## src/rtl/dl_shift_pipe.sv

```systemverilog
`default_nettype none
// ============================================================================
// Module      : dl_shift_pipe
// Description : Two-stage elastic shifter (SLL/SRL/SRA). Operand register,
//               then result register. Every shift uses one left shifter.
// Revision    : 1.0 - initial release
// ============================================================================
module dl_shift_pipe #(
    parameter int NUM_BITS = 32
) (
    input  logic                        clk,
    input  logic                        rst_n,
    input  logic                        flush,
    input  logic                        in_valid,
    output logic                        in_ready,
    input  logic [NUM_BITS-1:0]         in_data,
    input  logic [$clog2(NUM_BITS)-1:0] in_shamt,
    input  logic [1:0]                  in_op,
    output logic                        out_valid,
    input  logic                        out_ready,
    output logic [NUM_BITS-1:0]         out_data
);

    localparam int NUM_SHIFT_BITS = $clog2(NUM_BITS);
    localparam logic [NUM_BITS-1:0] c_all_ones = '1;

    logic                      r_s1_valid;
    logic [NUM_BITS-1:0]       r_s1_data;
    logic [NUM_SHIFT_BITS-1:0] r_s1_shamt;
    logic [1:0]                r_s1_op;
    logic                      r_out_valid;
    logic [NUM_BITS-1:0]       r_out_data;

    logic                w_s2_free;
    logic                w_accept;
    logic                w_is_right;
    logic                w_is_arith;
    logic [NUM_BITS-1:0] w_pre;
    logic [NUM_BITS-1:0] w_shl;
    logic [NUM_BITS-1:0] w_shl_rev;
    logic [NUM_BITS-1:0] w_mask;
    logic [NUM_BITS-1:0] w_mask_rev;
    logic [NUM_BITS-1:0] w_result;

    assign w_s2_free = !r_out_valid || out_ready;
    assign in_ready  = !flush && (!r_s1_valid || w_s2_free);
    assign w_accept  = in_valid && in_ready;

    // Right shifts reuse the left shifter by reversing bits before and after.
    // The reserved op 10 has op[0]=0 and therefore falls through to SLL.
    assign w_is_right = r_s1_op[0];
    assign w_is_arith = (r_s1_op == 2'b11);
    assign w_shl      = w_pre << r_s1_shamt;
    assign w_mask     = c_all_ones << r_s1_shamt;

    for (genvar i = 0; i < NUM_BITS; i++) begin : g_rev
        assign w_pre[i]      = w_is_right ? r_s1_data[NUM_BITS-1-i] : r_s1_data[i];
        assign w_shl_rev[i]  = w_shl[NUM_BITS-1-i];
        assign w_mask_rev[i] = w_mask[NUM_BITS-1-i];
    end

    // ~w_mask_rev marks exactly the vacated MSB positions of a right shift.
    assign w_result = !w_is_right ? w_shl :
                      (w_shl_rev | ((w_is_arith && r_s1_data[NUM_BITS-1]) ? ~w_mask_rev : '0));

    always_ff @(posedge clk or negedge rst_n) begin
        if (!rst_n) begin
            r_s1_valid  <= 1'b0;
            r_s1_data   <= '0;
            r_s1_shamt  <= '0;
            r_s1_op     <= '0;
            r_out_valid <= 1'b0;
            r_out_data  <= '0;
        end else if (flush) begin
            r_s1_valid  <= 1'b0;
            r_out_valid <= 1'b0;
        end else begin
            if (w_s2_free) begin
                r_out_valid <= r_s1_valid;
                if (r_s1_valid) begin
                    r_out_data <= w_result;
                end
            end
            if (w_accept) begin
                r_s1_valid <= 1'b1;
                r_s1_data  <= in_data;
                r_s1_shamt <= in_shamt;
                r_s1_op    <= in_op;
            end else if (r_s1_valid && w_s2_free) begin
                r_s1_valid <= 1'b0;
            end
        end
    end

    assign out_valid = r_out_valid;
    assign out_data  = r_out_data;

endmodule
`default_nettype wire

```

## config.mk

```make
export PLATFORM = asap7
export DESIGN_NAME = dl_shift_pipe
export DESIGN_NICKNAME = d
export VERILOG_FILES = /design/src/rtl/dl_shift_pipe.sv
export SDC_FILE = /design/constraint.sdc
export NUM_CORES = 1
export LEC_CHECK = 0
export ABC_AREA = 0
export BUFFER_PORTS_ARGS = -buffer_cell BUFx4_ASAP7_75t_R
export CORE_ASPECT_RATIO = 1.75
export CORE_MARGIN = 0.5
export CORE_UTILIZATION = 55
export CORNER = TC
export DETAILED_ROUTE_END_ITERATION = 6
export PLACE_DENSITY = 0.77
export SETUP_SLACK_MARGIN = 30.0
export SKIP_LAST_GASP = 1
export SLEW_MARGIN = 25
export SYNTH_ARGS = -nofsm -noshare
export SYNTH_HDL_FRONTEND = slang
export SYNTH_SLANG_ARGS = --single-unit
```

## constraint.sdc

```tcl
# times in ps, capacitances in fF
create_clock -name clk -period 360 [get_ports clk]
set_input_delay 72 -clock clk [delete_from_list [all_inputs] [get_ports clk]]
set_output_delay 72 -clock clk [all_outputs]
set_load 1 [all_outputs]
```

==> run summary <==
CTS H-Tree Depth -> 3
worst setup margin -> -4.727 ps
Hold Crit Class -> primary input to flop
post-route clock period utilization -> 1.013
XOR/XNOR Fraction of Synth Area -> 0.001567
measured slew at the worst slew-check pin -> 179.9 ps
dpl hpwl -> 2144 um
Detailed Route WL -> 2681 um
routability congestion estimate -> 0.7455
CP startpoint -> r_s1_shamt[0]
PwrDens -> 10540 nW/um^2
Layout area overhead -> 18.89%
commonest non-fill, non-tap cell in the layout -> AO21x1
CP required -> 419 ps
Clock Tree Buf Depth -> 2
Fin. Hold Viols -> 0
startpoint type of the worst setup path -> flop
Synth Instances -> 836
clk sinks -> 73
post-synthesis sequential element count -> 73
Port Buffer Count -> 77
Die Y -> 19.05 um
dpl ws -> 3.353 ps
Die X -> 11.31 um
RSZ-0062 raised after global routing -> yes
Worst Path Arrival -> 423 ps
drt wl/cell -> 2.352 um
DRC Markers -> 0
final antenna-violating net count -> 0
gr ovfl total -> 0
first-pass GRT wire length -> 4139 um
adder-cell area share of the yosys netlist -> 0
max-slew violations -> 0
commonest non-fill, non-tap cells in the layout -> 109 x AO21x1, 87 x OA211x2, 87 x BUFx4, 81 x INVx1
CP max FO -> 11
post-synthesis compound-gate area fraction -> 0.4053
Pwr Total -> 1.283 mW
Clock Skew -> 3.860 ps
Post-layout nets -> 1047
Initial Util -> 0.5598
GRT Total Usage -> 0.1547
largest family of logic cells by synthesized area -> compound AO/OA/AOI/OAI gates
critical path class -> flop to flop
Tmin final -> 364.7 ps
Simple-Gate Fraction of Synth Area -> 0.2272
achievable clock frequency -> 2742 MHz
pin count of the biggest net entering global routing -> 74
critical path endpoint category -> flop
Core Util, Final -> 0.6656
post-synthesis sequential area ratio -> 0.2704
outcome -> finished with violations
Pre-antenna DRT Iters -> 4
Post-Syn Area -> 102.4 sq um
final setup violation count -> 2
core area -> 182.8 sq um
fraction of layout cells with a size suffix above 1 -> 0.3869
max cap viols -> 0
num rows -> 66
startpoint of the worst hold path -> flush
number of synthesis warnings -> 1
violated checks -> negative setup slack
number of vias per cell -> 7.720
clock transition at the registers of the reported paths -> 23 ps
synth unique cells -> 42
CTS tree -> done
CTS Root Buffer Type -> BUFx4
antenna cell count -> 0
vias in the first global route -> 8075
# IOs -> 78
Worst R2R Start -> r_s1_shamt[0]
DIE AREA -> 215.4 sq um
IR drop worst, VDD -> 4.701 mV
iteration-0 DRC count of the detailed router -> 277
slew margin rel. -> 0.4377
Post-Syn Area per Cell -> 0.1224 sq um
CTS buffer count -> 9
via count -> 8801
clock latency at the later pin of the worst-skew pair -> 65 ps
Leak Pwr -> 88.68 nW
area by class of cell:
type                       instances  area [sq um]
clock buffer                      16         1.954
fill                            1044         61.15
inverter                          84         3.762
multi-input combinational        607         64.98
sequential                        73         27.67
tap                              132         3.849
tie                               73         3.193
timing repair buffer             155         16.27
per-layer routing:
metal | routed length, um | vias to the layer above | global-route usage
M7 | 24 | - | 0.01198
M6 | 0 | 6 | 0.0006349
M5 | 178 | 6 | 0.07313
M4 | 181 | 149 | 0.02200
M3 | 1527 | 596 | 0.3575
M2 | 768 | 4756 | 0.2820
M1 | - | 3288 | -
state kept, by name, summed over array words and instances (netlist names):
register    cells
out_data       32
out_valid       1
r_s1_data      32
r_s1_op         2
r_s1_shamt      5
r_s1_valid      1
cell families (layout without fill, tap and decap cells):
kind of cell / Yosys count / in the layout
AO/OA/AOI/OAI: 348 / 348
AND/OR/NAND/NOR: 258 / 258
buffers and inverters: 155 / 255
flip-flops: 73 / 73
other: 1 / 73
XOR/XNOR: 1 / 1
cell usage after synthesis, drive strengths merged:
cell	number	area, sq um
AO21	109	9.535
OA211	87	10.15
INV	84	3.732
DFFASRHQN	73	27.67
BUF	71	6.007
NOR2	59	5.161
NAND2	53	4.928
AND2	49	4.287
OR3	47	4.112
OA21	23	2.347
AND3	22	1.925
AO221	19	2.770
OAI21	18	2.100
OR2	18	1.575
AOI21	15	1.750
AO32	13	1.516
AOI211	13	2.274
AO211	11	2.566
AO22	11	1.443
AO31	5	1.166
AO33	5	0.7290
OR4	5	0.5103
OA22	4	0.5832
AOI221	3	0.6124
AOI22	3	0.4374
OA222	3	0.5249
OAI22	3	0.4374
NAND3	2	0.3208
NOR3	2	0.3208
AO222	1	0.1750
OA31	1	0.2187
OA33	1	0.1458
OR5	1	0.1166
TIEHI	1	0.04374
XNOR2	1	0.1604
path summary, 6_finish.rpt:
path                       slack (ps)       endpoint  cells past startpoint
min reg2reg                        69    out_data[3]                      2
min                                20     r_s1_valid                      2
max reg2reg                        -5   out_data[25]                      9
max                                -5   out_data[25]                      9
max in group asynchronous         278    out_data[6]                      1
min in group asynchronous          34  r_s1_data[26]                      1
where the power goes:
| part | internal, mW | switching (mW) | leakage, nW |
|---|---|---|---|
| clock | 0.0991 | 0.0812 | 2.51 |
| combinational | 0.401 | 0.382 | 73.6 |
| sequential | 0.276 | 0.0435 | 12.6 |
metrics by stage:
step	std cells	hold WS (ps)	setup TNS, ps	instance area [sq um]
after floorplan	908	50.84	0	105.6
after global placement	1117	67.87	0	118.7
after detailed placement	1117	69.53	0	118.7
after CTS	1140	17.72	0	121.7
after global routing	1140	14.83	-40.17	121.7
final	1140	19.89	-4.993	121.7
what timing repair did:
action                                  4_1_cts  5_1_grt
endpoints found under the setup margin       32       32
pin swaps                                     1        0
gates cloned                                  1        0
setup buffers                                 6        0
gates resized for setup                       9        0
endpoints found under the hold margin         0        0
hold buffers                                  0        0
critical path: stages (launching register included):
cell	delay (ps)
DFFASRHQNx1	62
BUFx6f	28
BUFx12f	25
NAND2x1	12
OA211x2	40
OR3x1	35
AO21x1	27
AO32x1	45
OR4x1	41
OA211x2	36
(Power assumes the default switching activity.)
